===== src/rtl/dm_arbiter_if.sv =====
// Two-requester data-memory bus: requester side plus shared memory port.
// The slave modport is the arbiter's view; master is the environment's.
interface dm_arbiter_if;
  logic        req0, req1;
  logic        we0, we1;
  logic [31:0] addr0, addr1;
  logic [31:0] wdata0, wdata1;
  logic [3:0]  byteen0, byteen1;
  logic        done0, done1;
  logic [31:0] rdata0, rdata1;
  logic        err0, err1;
  logic        stall0, stall1;
  logic        mem_req, mem_we;
  logic [31:0] mem_addr, mem_wdata;
  logic [3:0]  mem_byteen;
  logic        mem_ack;
  logic [31:0] mem_rdata;

  modport slave (
    input  req0, req1, we0, we1, addr0, addr1,
    input  wdata0, wdata1, byteen0, byteen1,
    output done0, done1, rdata0, rdata1,
    output err0, err1, stall0, stall1,
    output mem_req, mem_we, mem_addr, mem_wdata, mem_byteen,
    input  mem_ack, mem_rdata
  );

  modport master (
    output req0, req1, we0, we1, addr0, addr1,
    output wdata0, wdata1, byteen0, byteen1,
    input  done0, done1, rdata0, rdata1,
    input  err0, err1, stall0, stall1,
    input  mem_req, mem_we, mem_addr, mem_wdata, mem_byteen,
    output mem_ack, mem_rdata
  );
endinterface


===== src/rtl/dm_arbiter.sv =====
// Round-robin arbiter of CPU and DMA/debug onto one data-memory port.
// Optional ack timeout under DM_ARB_TIMEOUT_EN.
module dm_arbiter #(
  parameter int TIMEOUT_CYC = 16
) (
  input logic       clk,
  input logic       reset,
  dm_arbiter_if.slave bus
);
  typedef enum logic [1:0] {IDLE, GNT0, GNT1} state_t;

  state_t      state_q, state_d;
  logic        ptr_q, ptr_vld_q;
  logic        we_q;
  logic [31:0] addr_q, wdata_q;
  logic [3:0]  be_q;
  logic        done0_q, done1_q, err0_q, err1_q;
  logic [31:0] rdata0_q, rdata1_q;
  logic        r0, r1, pick1, busy, fin, tmo;
  logic [31:0] rd_val;

  // a requester is deaf in its own done cycle
  assign r0    = bus.req0 & ~done0_q;
  assign r1    = bus.req1 & ~done1_q;
  assign pick1 = r1 & (~r0 | (ptr_vld_q & ~ptr_q));
  assign busy  = (state_q != IDLE);
  assign fin   = busy & (bus.mem_ack | tmo);
  assign rd_val = (we_q | tmo) ? 32'h0 : bus.mem_rdata;

`ifdef DM_ARB_TIMEOUT_EN
  localparam int CW = $clog2(TIMEOUT_CYC + 1);
  logic [CW-1:0] cnt_q;

  assign tmo = busy & ~bus.mem_ack &
               (cnt_q == CW'(TIMEOUT_CYC - 1));

  always_ff @(posedge clk or posedge reset) begin
    if (reset)
      cnt_q <= '0;
    else if (!busy || fin)
      cnt_q <= '0;
    else
      cnt_q <= cnt_q + 1'b1;
  end
`else
  // never times out; parameter kept referenced for a clean lint
  assign tmo = 1'b0 & (TIMEOUT_CYC == 0);
`endif

  always_comb begin
    state_d = state_q;
    unique case (state_q)
      IDLE:       if (r0 | r1) state_d = pick1 ? GNT1 : GNT0;
      GNT0, GNT1: if (fin) state_d = IDLE;
      default:    state_d = IDLE;
    endcase
  end

  always_ff @(posedge clk or posedge reset) begin
    if (reset) begin
      state_q   <= IDLE;
      ptr_q     <= 1'b0;
      ptr_vld_q <= 1'b0;
      we_q      <= 1'b0;
      addr_q    <= '0;
      wdata_q   <= '0;
      be_q      <= '0;
      done0_q   <= 1'b0;
      done1_q   <= 1'b0;
      err0_q    <= 1'b0;
      err1_q    <= 1'b0;
      rdata0_q  <= '0;
      rdata1_q  <= '0;
    end else begin
      state_q <= state_d;
      done0_q <= fin & (state_q == GNT0);
      done1_q <= fin & (state_q == GNT1);
      if (!busy && (r0 | r1)) begin
        we_q    <= pick1 ? bus.we1     : bus.we0;
        addr_q  <= pick1 ? bus.addr1   : bus.addr0;
        wdata_q <= pick1 ? bus.wdata1  : bus.wdata0;
        be_q    <= pick1 ? bus.byteen1 : bus.byteen0;
      end
      if (fin) begin
        ptr_q     <= (state_q == GNT1);
        ptr_vld_q <= 1'b1;
      end
      if (fin && state_q == GNT0) begin
        err0_q   <= tmo;
        rdata0_q <= rd_val;
      end
      if (fin && state_q == GNT1) begin
        err1_q   <= tmo;
        rdata1_q <= rd_val;
      end
    end
  end

  assign bus.mem_req    = busy;
  assign bus.mem_we     = busy & we_q;
  assign bus.mem_addr   = addr_q;
  assign bus.mem_wdata  = busy ? wdata_q : 32'h0;
  assign bus.mem_byteen = we_q ? be_q : 4'b0000;
  assign bus.done0      = done0_q;
  assign bus.done1      = done1_q;
  assign bus.rdata0     = rdata0_q;
  assign bus.rdata1     = rdata1_q;
  assign bus.err0       = err0_q;
  assign bus.err1       = err1_q;
  assign bus.stall0     = bus.req0 & ~done0_q;
  assign bus.stall1     = bus.req1 & ~done1_q;
endmodule


===== src/flat_wrapper.sv =====
// flat-port wrapper written by rule: the top's interface ports become plain ports
module dm_arbiter_flat 
#(
  parameter int TIMEOUT_CYC = 16
)
  (clk, reset, bus_req0, bus_req1, bus_we0, bus_we1, bus_addr0, bus_addr1, bus_wdata0, bus_wdata1, bus_byteen0, bus_byteen1, bus_done0, bus_done1, bus_rdata0, bus_rdata1, bus_err0, bus_err1, bus_stall0, bus_stall1, bus_mem_req, bus_mem_we, bus_mem_addr, bus_mem_wdata, bus_mem_byteen, bus_mem_ack, bus_mem_rdata);
  dm_arbiter_if bus_i ();
  input logic clk;
  input logic reset;
  input wire logic [$bits(bus_i.req0)-1:0] bus_req0;
  input wire logic [$bits(bus_i.req1)-1:0] bus_req1;
  input wire logic [$bits(bus_i.we0)-1:0] bus_we0;
  input wire logic [$bits(bus_i.we1)-1:0] bus_we1;
  input wire logic [$bits(bus_i.addr0)-1:0] bus_addr0;
  input wire logic [$bits(bus_i.addr1)-1:0] bus_addr1;
  input wire logic [$bits(bus_i.wdata0)-1:0] bus_wdata0;
  input wire logic [$bits(bus_i.wdata1)-1:0] bus_wdata1;
  input wire logic [$bits(bus_i.byteen0)-1:0] bus_byteen0;
  input wire logic [$bits(bus_i.byteen1)-1:0] bus_byteen1;
  output wire logic [$bits(bus_i.done0)-1:0] bus_done0;
  output wire logic [$bits(bus_i.done1)-1:0] bus_done1;
  output wire logic [$bits(bus_i.rdata0)-1:0] bus_rdata0;
  output wire logic [$bits(bus_i.rdata1)-1:0] bus_rdata1;
  output wire logic [$bits(bus_i.err0)-1:0] bus_err0;
  output wire logic [$bits(bus_i.err1)-1:0] bus_err1;
  output wire logic [$bits(bus_i.stall0)-1:0] bus_stall0;
  output wire logic [$bits(bus_i.stall1)-1:0] bus_stall1;
  output wire logic [$bits(bus_i.mem_req)-1:0] bus_mem_req;
  output wire logic [$bits(bus_i.mem_we)-1:0] bus_mem_we;
  output wire logic [$bits(bus_i.mem_addr)-1:0] bus_mem_addr;
  output wire logic [$bits(bus_i.mem_wdata)-1:0] bus_mem_wdata;
  output wire logic [$bits(bus_i.mem_byteen)-1:0] bus_mem_byteen;
  input wire logic [$bits(bus_i.mem_ack)-1:0] bus_mem_ack;
  input wire logic [$bits(bus_i.mem_rdata)-1:0] bus_mem_rdata;
  assign bus_i.req0 = bus_req0;
  assign bus_i.req1 = bus_req1;
  assign bus_i.we0 = bus_we0;
  assign bus_i.we1 = bus_we1;
  assign bus_i.addr0 = bus_addr0;
  assign bus_i.addr1 = bus_addr1;
  assign bus_i.wdata0 = bus_wdata0;
  assign bus_i.wdata1 = bus_wdata1;
  assign bus_i.byteen0 = bus_byteen0;
  assign bus_i.byteen1 = bus_byteen1;
  assign bus_done0 = bus_i.done0;
  assign bus_done1 = bus_i.done1;
  assign bus_rdata0 = bus_i.rdata0;
  assign bus_rdata1 = bus_i.rdata1;
  assign bus_err0 = bus_i.err0;
  assign bus_err1 = bus_i.err1;
  assign bus_stall0 = bus_i.stall0;
  assign bus_stall1 = bus_i.stall1;
  assign bus_mem_req = bus_i.mem_req;
  assign bus_mem_we = bus_i.mem_we;
  assign bus_mem_addr = bus_i.mem_addr;
  assign bus_mem_wdata = bus_i.mem_wdata;
  assign bus_mem_byteen = bus_i.mem_byteen;
  assign bus_i.mem_ack = bus_mem_ack;
  assign bus_i.mem_rdata = bus_mem_rdata;
  dm_arbiter #(.TIMEOUT_CYC(TIMEOUT_CYC)) u_core (.clk(clk), .reset(reset), .bus(bus_i));
endmodule

===== config.mk =====
export PLATFORM = asap7
export DESIGN_NAME = dm_arbiter_flat
export DESIGN_NICKNAME = d
export VERILOG_FILES = /design/src/rtl/dm_arbiter_if.sv /design/src/rtl/dm_arbiter.sv /design/src/flat_wrapper.sv
export SDC_FILE = /design/constraint.sdc
export NUM_CORES = 1
export LEC_CHECK = 0
export ABC_AREA = 0
export BUFFER_PORTS_ARGS = -buffer_cell BUFx2_ASAP7_75t_R
export CORE_MARGIN = 1
export CORE_UTILIZATION = 40
export CORNER = BC
export DETAILED_ROUTE_END_ITERATION = 8
export GPL_TIMING_DRIVEN = 0
export PLACE_DENSITY = 0.76
export SLEW_MARGIN = 0
export SYNTH_ARGS = -nofsm -noshare
export SYNTH_HDL_FRONTEND = slang
export SYNTH_SLANG_ARGS = --single-unit

===== constraint.sdc =====
# times in ps, capacitances in fF
create_clock -name clk -period 330 [get_ports clk]
set_input_delay 49.5 -clock clk [delete_from_list [all_inputs] [get_ports clk]]
set_output_delay 49.5 -clock clk [all_outputs]
set_load 2 [all_outputs]

==> results of run 1 <==
-- placed cells by master (no fill, tap or decap), types with 2 or more instances in the layout --
cell type | Yosys | routed
AOI22x1 | 69 | 69
TIELOx1 | 1 | 2
BUFx4f | 2 | 2
OA21x2 | 72 | 72
INVx4 | 0 | 2
NAND2x1 | 70 | 70
AND2x2 | 33 | 33
INVx5 | 0 | 5
BUFx10 | 0 | 16
INVx3 | 0 | 5
TIEHIx1 | 1 | 139
BUFx16f | 0 | 2
NOR2x1 | 101 | 101
AND3x1 | 2 | 2
BUFx2 | 42 | 356
CKINVDCx5p33 | 0 | 2
BUFx6f | 9 | 9
INVx1 | 173 | 172
AO21x1 | 134 | 134
AND2x4 | 3 | 3
OAI21x1 | 3 | 3
DFFASRHQNx1 | 139 | 139
BUFx12f | 2 | 2
AO32x1 | 2 | 2
BUFx3 | 14 | 14
-- routing by layer --
metal  global-route usage (%)  vias up  part of all wire, %
M3                       18.1      749                   43
M6                          0        0                    0
M2                       22.3     4720                   35
M4                       5.68      173                   16
M7                          0        -                    0
M5                       3.96        0                  5.9
M1                          -     3543                    -
-- kinds of logic after synthesis --
kind of cell	share of synthesized area (%)
other	0.0762
AOI/OAI and AO/OA	25.9
and+or+nand+nor	16.1
DFF	45.9
buffers and inverters	12.1
-- power groups by stage --
stage | clock network (mW) | logic [mW] | registers (mW)
floorplan | 0 | 1.59 | 1.24
global placement | 0 | 2.12 | 1.26
detailed placement | 0 | 2.14 | 1.26
CTS | 0.622 | 2.14 | 1.24
global route | 0.641 | 2.23 | 1.26
finish | 0.616 | 2.13 | 1.24
-- flip-flops by register name (all words and copies together) (netlist names) --
| register | cells |
|---|---|
| u_core.bus.mem_addr | 32 |
| u_core.bus.rdata0 | 32 |
| u_core.bus.rdata1 | 32 |
| u_core.wdata_q | 32 |
| u_core.be_q | 4 |
| u_core.state_q | 2 |
| u_core.bus.done0 | 1 |
| u_core.bus.done1 | 1 |
| u_core.ptr_q | 1 |
| u_core.ptr_vld_q | 1 |
| u_core.we_q | 1 |
-- what timing repair did --
| item | 4_1_cts | 5_1_grt |
|---|---|---|
| endpoints found under the setup margin | 0 | 0 |
| hold endpoints to repair | 4 | 0 |
| hold buffers | 1 | 0 |
-- layout make-up --
type	instances	area [µm²]
repair buffers	315	23.5
plain buffers	69	6.36
multi-input cells	489	48.2
flip-flops and latches	139	52.7
inverters	173	7.60
clock buffers	18	3.44
clock inverters	14	1.97
fillers	1564	129
tie cells	141	6.17
well taps	124	3.62
-- stage by stage --
stage,setup TNS (ps),cells,cell area (µm²),utilization [%]
2_1_floorplan,0,1011,121,-
3_3_place_gp,-8508,1447,147,52.1
3_5_place_dp,0,1449,148,52.3
4_1_cts,0,1482,153,54.2
5_1_grt,0,1482,153,54.2
6_report,0,1482,153,54.2
-- how the worst max path moves through the flow --
stage	start	to	slack (ps)	cells after the start
after global placement	reset	u_core.bus.mem_addr[9]	-69	2
final	u_core.state_q[0]	bus_mem_wdata[7]	66	5
after global routing	u_core.state_q[0]	bus_mem_wdata[18]	58	5
after floorplan	reset	u_core.be_q[0]	21	1
after detailed placement	bus_req1	bus_stall1	120	5
after CTS	u_core.state_q[0]	bus_mem_wdata[18]	66	5
-- worst register-to-register path, stage by stage, from the launching register on --
cell and delay [ps]:
DFFASRHQNx1 52, AND2x4 20, BUFx12f 14, OAI21x1 10, BUFx3 19, BUFx6f 21, BUFx12f 18, AOI22x1 16
==> results_dict.tcl, run 1 <==
set metrics [dict create \
    drt-total-wl_um 2970 \
    crit_fanout 10 \
    leakage_nw 74.5 \
    hold_end "u_core.wdata_q[17]" \
    dieArea_um2 359 \
    comb_power_share_pct 53.4 \
    max_freq_mhz 3790 \
    p_per_area_nw_per_um2 26000 \
    crit_chain "AND2x4, BUFx12f, BUFx2, NOR2x1, BUFx2" \
    p_sw_mw 1.64 \
    synthTopCellsByCount "INVx1 (173), DFFASRHQNx1 (139), AO21x1 (134), NOR2x1 (101), OA21x2 (72)" \
    postCtsSetupRepairBufs 0 \
    startpoint_type "register" \
    finalSetupViolCount 0 \
    hold_ws_ps 6.07 \
    die_x_um 18.9 \
    fin_crit_ps 264 \
    routedWlPerCell_um 2.00 \
    die_h_um 18.9 \
    setup_slack_ps 65.9 \
    grtUsageTotal_pct 10.1 \
    slowest_delay_ps 52 \
    ys_seq_elements 139 \
    cp_slowest_cell "DFFASRHQNx1" \
    gp_congestion 0.557 \
    finalPower_mw 3.99 \
    r2r_slack_ps 144 \
    worstHoldPathCells 4 \
    ys_warn_count 1 \
    std_cell_rows 62 \
    swShare_pct 41.1 \
    p_clk_share_pct 15.4 \
    coreArea_um2 283 \
    drive_gt1_share_pct 38.7 \
    ir_worst_vdd_uv 7750 \
    outcome "completed" \
    dp_slack_ps 120 \
    hold_path.class "in -> reg" \
    clkLatencyLatePin_ps 63 \
    cts_sinks 139 \
    drc 0 \
    placement.io_buffers 312 \
    cts_inserted_buffers 17 \
    synthArstFlopShare_pct 100 \
    worst_pin_slew_ps 145 \
    grt_first_pass_wirelength_um 4600 \
    num_vias 9185 \
    path_clk_slew_ps 15 \
    pwr-share-seq_pct 31.2 \
    crit_type "reg -> out" \
    io_pins 315 \
    clk_path_buf_depth 2 \
    cts_resized 0 \
    maxCapViolCount 0 \
    worstPathArrival_ps 215 \
    n_antenna_cell 0 \
    firstDrtPassIters 4 \
    wl_m4_um 473 \
    m3_length_um 1280 \
    fin_skew_ps 4.04 \
    min_from "bus_wdata0[17]" \
    worst_setup_path_end_kind "output port" \
    ys_seq_area_share_pct 45.9 \
    synth_top_area_share_pct 45.9 \
    crit_family "buffers and inverters" \
    fin_nets 1520 \
    cts_max_level 4 \
    yosysMostFrequentCell "INVx1" \
    cts_tree "done" \
    synth.cell_area_um2 115 \
    grt_setup_unrepaired "no" \
    r2r-end "u_core.bus.mem_addr[2]" \
    cts_root_buf "BUFx4" \
    drv_slew 0 \
    avgSynthCellArea_um2 0.132 \
    timing.rr.start "u_core.state_q[0]" \
    period_share_pct 80.0 \
    synth_cell_types 19 \
    ys.flop_type "DFFASRHQNx1" \
    vias_per_cell 6.20 \
    dp_hpwl_um 2330 \
    yosysTopAreaCell "DFFASRHQNx1" \
    relSlewSlack_pct 54.6 \
    critPathMostFrequentCell "BUFx2" \
    initial_core_util_pct 40.6 \
    synth.area.top_cells "DFFASRHQNx1 (46%), AO21x1 (10%), AOI22x1 (8.8%), NOR2x1 (7.7%), INVx1 (6.6%)" \
    grt_overflow 0 \
    grt_max_degree 60 \
    critPathRequiredTime_ps 281 \
    intPower_mw 2.35 \
    hold_viol_final 0 \
    ant_nets 0 \
    area_growth_pct 33.6 \
    grt_pass1_vias 8853 \
    r2r_cells 7 \
    synth_cells 872 \
    drt-m2-wl_um 1040 \
    cp.buffers_inverters 3 \
    first_iter_violations 221 \
]
Note: power is estimated with default switching activity, not from simulation.
==> inputs of run 2 (changes only) <==
Settings changed: PLACE_DENSITY 0.76 to 0.78.
Clock period 330 ps to 220 ps, I/O delays scaled along.
==> run 2 against run 1 <==
  * Count of clock-buffer cells in the layout shrank 1
  * Core utilization grew 5.5 points
  * Via count grew 11%
  * Worst hold slack lost 2.4 ps
  * Total power grew 67%
  * Critical path type unchanged
  * Critical endpoint is now bus_mem_wdata[6]
  * Highest routed layer unchanged
==> results_dict.tcl, run 2 (synthesized netlist as in run 1, its figures left out) <==
set metrics [dict create \
    outcome "completed" \
    n_antenna_cell 0 \
    final_cell_mix "BUFx2 (495), INVx1 (172), DFFASRHQNx1 (139), TIEHIx1 (139), AO21x1 (134)" \
    final_common_cell "BUFx2" \
    ir_worst_vdd_uv 13700 \
    grt_overflow 0 \
    nFillCells 1441 \
    drt-total-wl_um 3240 \
    path_clk_slew_ps 13 \
    die_h_um 18.9 \
    slowest_delay_ps 46 \
    clk_path_buf_depth 2 \
    tns_ps 0 \
    crit_chain "AND2x6, BUFx6f, NOR2x1, BUFx3" \
    crit_type "reg -> out" \
    intPower_mw 4.00 \
    cts_sinks 139 \
    grtUsageTotal_pct 10.9 \
    grt_first_pass_wirelength_um 5000 \
    fin_skew_ps 3.62 \
    placement.io_buffers 312 \
    drv_slew 0 \
    comb_power_share_pct 57.1 \
    fin_crit_ps 219 \
    worstPathArrival_ps 186 \
    routedWlPerCell_um 1.95 \
    dieArea_um2 359 \
    maxCapViolCount 0 \
    num_vias 10200 \
    crit_fanout 13 \
    finalSetupViolCount 0 \
    p_per_area_nw_per_um2 39300 \
    worst_setup_path_end_kind "output port" \
    hold_viol_final 0 \
    max_freq_mhz 4560 \
    grt_pass1_vias 9978 \
    placed_area_um2 148 \
    grt_max_degree 61 \
    ant_nets 0 \
    drive_gt1_share_pct 45.9 \
    coreArea_um2 283 \
    initial_core_util_pct 40.6 \
    cts_tree "done" \
    leakage_nw 84.6 \
    gp_congestion 0.551 \
    p_clk_share_pct 14.8 \
    hold_path.class "in -> async" \
    std_cell_rows 62 \
    die_x_um 18.9 \
    startpoint_type "register" \
    cp_slowest_cell "DFFASRHQNx1" \
    drc 0 \
    swShare_pct 39.9 \
    dp_hpwl_um 2360 \
    firstDrtPassIters 4 \
    cts_inserted_buffers 17 \
    io_pins 315 \
    cts_max_level 4 \
    grt_setup_unrepaired "yes" \
    cts_root_buf "BUFx4" \
    worst_pin_slew_ps 132 \
    pwr-share-seq_pct 28.1 \
    fin_nets 1701 \
    hold_ws_ps 3.70 \
    cp.buffers_inverters 2 \
    clkLatencyLatePin_ps 63 \
    p_sw_mw 2.66 \
    crit_family "flip-flops" \
    period_share_pct 99.6 \
    utilization_pct 59.8 \
    first_iter_violations 133 \
    final_cell_area_um2 169 \
    area_growth_pct 47.3 \
    relSlewSlack_pct 58.6 \
    critPathRequiredTime_ps 187 \
    vias_per_cell 6.11 \
]
## run 2: cell types whose count changed in the layout (fill, tap and decap cells not counted), sizes merged
cell     before  now
CKINVDC       3    8
INV         184  180
BUF         402  582
## run 2: final timing paths
kind,start,end,slack [ps],depth (start not counted)
max in group asynchronous,reset,u_core.bus.rdata1[0],126,5
hold reg to reg,u_core.ptr_vld_q,u_core.ptr_vld_q,42,1
setup reg to reg,u_core.state_q[1],u_core.bus.mem_addr[3],14,8
hold / removal,reset,u_core.wdata_q[7],4,4
min in group clk,bus_mem_ack,u_core.ptr_vld_q,4,4
setup / recovery,u_core.state_q[0],bus_mem_wdata[6],0.9,4
## run 2: metal layers
metal | up-vias | global-route usage, % | wire (µm)
M2 | 5298 | 23.6 | 1110
M5 | 0 | 3.82 | 168
M6 | 0 | 0 | 0
M1 | 3905 | - | -
M7 | - | 0 | 0
M3 | 786 | 20.9 | 1500
M4 | 168 | 5.26 | 458
## run 2: layout make-up
type | count | area, µm² | area share [%]
repair buffers | 499 | 37.6 | 22.2
plain buffers | 66 | 6.52 | 3.85
multi-input cells | 489 | 48.2 | 28.5
clock inverters | 15 | 3.41 | 2.02
clock buffers | 17 | 3.37 | 1.99
tie cells | 141 | 6.17 | 3.65
inverters | 173 | 7.60 | 4.49
well taps | 124 | 3.62 | 2.14
flip-flops and latches | 139 | 52.7 | 31.1
## run 2: worst min-delay path, cell delays in order
cell and delay, ps:
BUFx2 10, BUFx2 12, BUFx2 13, INVx3 19
## run 2: what timing repair did
item,in CTS,in global routing
hold buffers,175,0
setup buffers,2,5
gates resized for setup,18,29
setup endpoints to repair,30,29
hold endpoints to repair,160,0
pin swaps,0,1
gates cloned,0,3
## run 2: through the flow
| stage | power [mW] | cells | setup WS [ps] |
|---|---|---|---|
| after detailed placement | 5.10 | 1449 | 39.0 |
| final | 6.65 | 1663 | 0.928 |
| after global placement | 5.07 | 1447 | 3.99 |
| after floorplan | 4.24 | 1011 | 52.5 |
| after CTS | 6.54 | 1656 | -4.89 |
| after global routing | 6.87 | 1663 | -5.97 |
## run 2: power by group through the flow
stage | sequential [mW] | combinational, mW | clock, mW
finish | 1.87 | 3.80 | 0.983
detailed placement | 1.88 | 3.21 | 0
CTS | 1.86 | 3.68 | 0.994
global route | 1.89 | 3.96 | 1.02
floorplan | 1.85 | 2.39 | 0
global placement | 1.89 | 3.18 | 0
==> inputs of run 3 (changes only) <==
Settings changed: PLACE_DENSITY 0.78 to 0.76.
Clock period 220 ps to 240 ps, I/O delays scaled along.
==> run 3 against run 2 <==
  * Worst hold slack lost 2.1 ps
  * Cell count fell by 2.5%
  * Total power is 15% lower
  * Via count is 0.83% lower
  * Clock skew about the same
  * Routed wire length grew 0.15%
  * Largest power group unchanged
==> results_dict.tcl, run 3 (synthesized netlist as in run 1, its figures left out) <==
set metrics [dict create \
    outcome "completed" \
    fin_crit_ps 231 \
    area_growth_pct 42.8 \
    maxCapViolCount 0 \
    placement.io_buffers 312 \
    critPathRequiredTime_ps 204 \
    fin_nets 1661 \
    cts_sinks 139 \
    finalSetupViolCount 0 \
    hold_path.class "in -> reg" \
    p_per_area_nw_per_um2 34600 \
    crit_type "reg -> out" \
    dp_hpwl_um 2380 \
    worst_setup_path_end_kind "output port" \
    period_share_pct 96.4 \
    grt_overflow 0 \
    vias_per_cell 6.21 \
    relSlewSlack_pct 70.1 \
    worstPathArrival_ps 195 \
    hold_viol_final 0 \
    cts_inserted_buffers 17 \
    dp_slack_ps 52.3 \
    dieArea_um2 359 \
    initial_core_util_pct 40.6 \
    cts_root_buf "BUFx4" \
    grt_first_pass_wirelength_um 4920 \
    grtUsageTotal_pct 10.8 \
    final_common_cell "BUFx2" \
    tns_ps 0 \
    startpoint_type "register" \
    setup_slack_ps 8.75 \
    die_h_um 18.9 \
    num_vias 10100 \
    grt_max_degree 58 \
    max_freq_mhz 4320 \
    utilization_pct 58.0 \
    std_cell_rows 62 \
    clk_path_buf_depth 2 \
    grt_pass1_vias 9627 \
    path_clk_slew_ps 13 \
    nFillCells 1457 \
    n_antenna_cell 0 \
    drive_gt1_share_pct 44.4 \
    leakage_nw 81.3 \
    cts_max_level 4 \
    die_x_um 18.9 \
    crit_fanout 10 \
    grt_setup_unrepaired "no" \
    first_iter_violations 163 \
    drc 0 \
    cts_tree "done" \
    drv_slew 0 \
    ir_worst_vdd_uv 10000 \
    fin_skew_ps 3.59 \
    firstDrtPassIters 4 \
    gp_congestion 0.549 \
    ant_nets 0 \
    drt-total-wl_um 3240 \
    routedWlPerCell_um 2.00 \
    final_cell_mix "BUFx2 (490), INVx1 (172), DFFASRHQNx1 (139), TIEHIx1 (139), AO21x1 (134)" \
    io_pins 315 \
    worst_pin_slew_ps 95.7 \
    coreArea_um2 283 \
    clkLatencyLatePin_ps 63 \
]
==> run 3: cell types whose count changed in the layout (fill, tap and decap cells not counted), sizes merged <==
cell,before,now
BUF,582,545
CKINVDC,8,2
INV,180,182
==> run 3: worst paths after layout <==
kind | start | end | slack (ps) | cells past startpoint
worst min register to register | u_core.bus.mem_addr[5] | u_core.bus.mem_addr[5] | 39 | 1
worst min-delay path | bus_addr1[4] | u_core.bus.mem_addr[4] | 2 | 4
worst max register to register | u_core.bus.done1 | u_core.bus.mem_addr[10] | 39 | 7
max in group asynchronous | reset | u_core.bus.mem_addr[5] | 148 | 5
worst max-delay path | u_core.state_q[1] | bus_mem_wdata[26] | 9 | 5
min in group asynchronous | reset | u_core.bus.rdata1[18] | 11 | 4
==> run 3: layer usage <==
metal  track usage, %  vias up  share of wire [%]  wire length (µm)
M1                  -     3824                  -                 -
M2               23.0     5242                 34              1100
M3               20.7      832                 46              1500
M4               5.38      175                 14               462
M5               4.14        0                5.7               184
M6                  0        0                  0                 0
M7                  0        -                  0                 0
==> run 3: cell type report <==
| class | count | area [µm²] | area share [%] |
|---|---|---|---|
| inverter | 173 | 7.60 | 4.63 |
| multi-input combinational | 489 | 48.2 | 29.4 |
| timing repair buffer | 457 | 33.8 | 20.6 |
| tie | 141 | 6.17 | 3.76 |
| buffer | 68 | 6.43 | 3.92 |
| tap | 124 | 3.62 | 2.20 |
| clock inverter | 11 | 1.41 | 0.862 |
| sequential | 139 | 52.7 | 32.1 |
| clock buffer | 20 | 4.07 | 2.48 |
==> run 3: through the flow <==
stage               std cells  hold slack (ps)  power, mW  area (µm²)
global placement         1447             38.2       4.65         147
global route             1622          -0.0508       5.86         164
finish                   1622             1.64       5.67         164
CTS                      1594         0.000444       5.66         162
detailed placement       1449             38.4       4.68         148
floorplan                1011             37.1       3.88         121
==> run 3: power breakdown <==
part	internal, mW	total (mW)	switching (mW)
sequential	1.39	1.71	0.316
clock	0.507	0.893	0.387
combinational	1.49	3.07	1.58
total	3.39	5.67	2.28
==> run 3: critical path, stage by stage (launching register included) <==
cell and delay, ps:
DFFASRHQNx1 45, AND2x4 20, BUFx12f 14, BUFx4f 20, NOR2x1 11, BUFx2 17
==> run 3: repair_timing <==
action	4_1_cts	5_1_grt
setup buffers	2	0
hold endpoints to repair	164	28
resized for setup	4	3
hold buffers	113	28
endpoints found under the setup margin	30	12
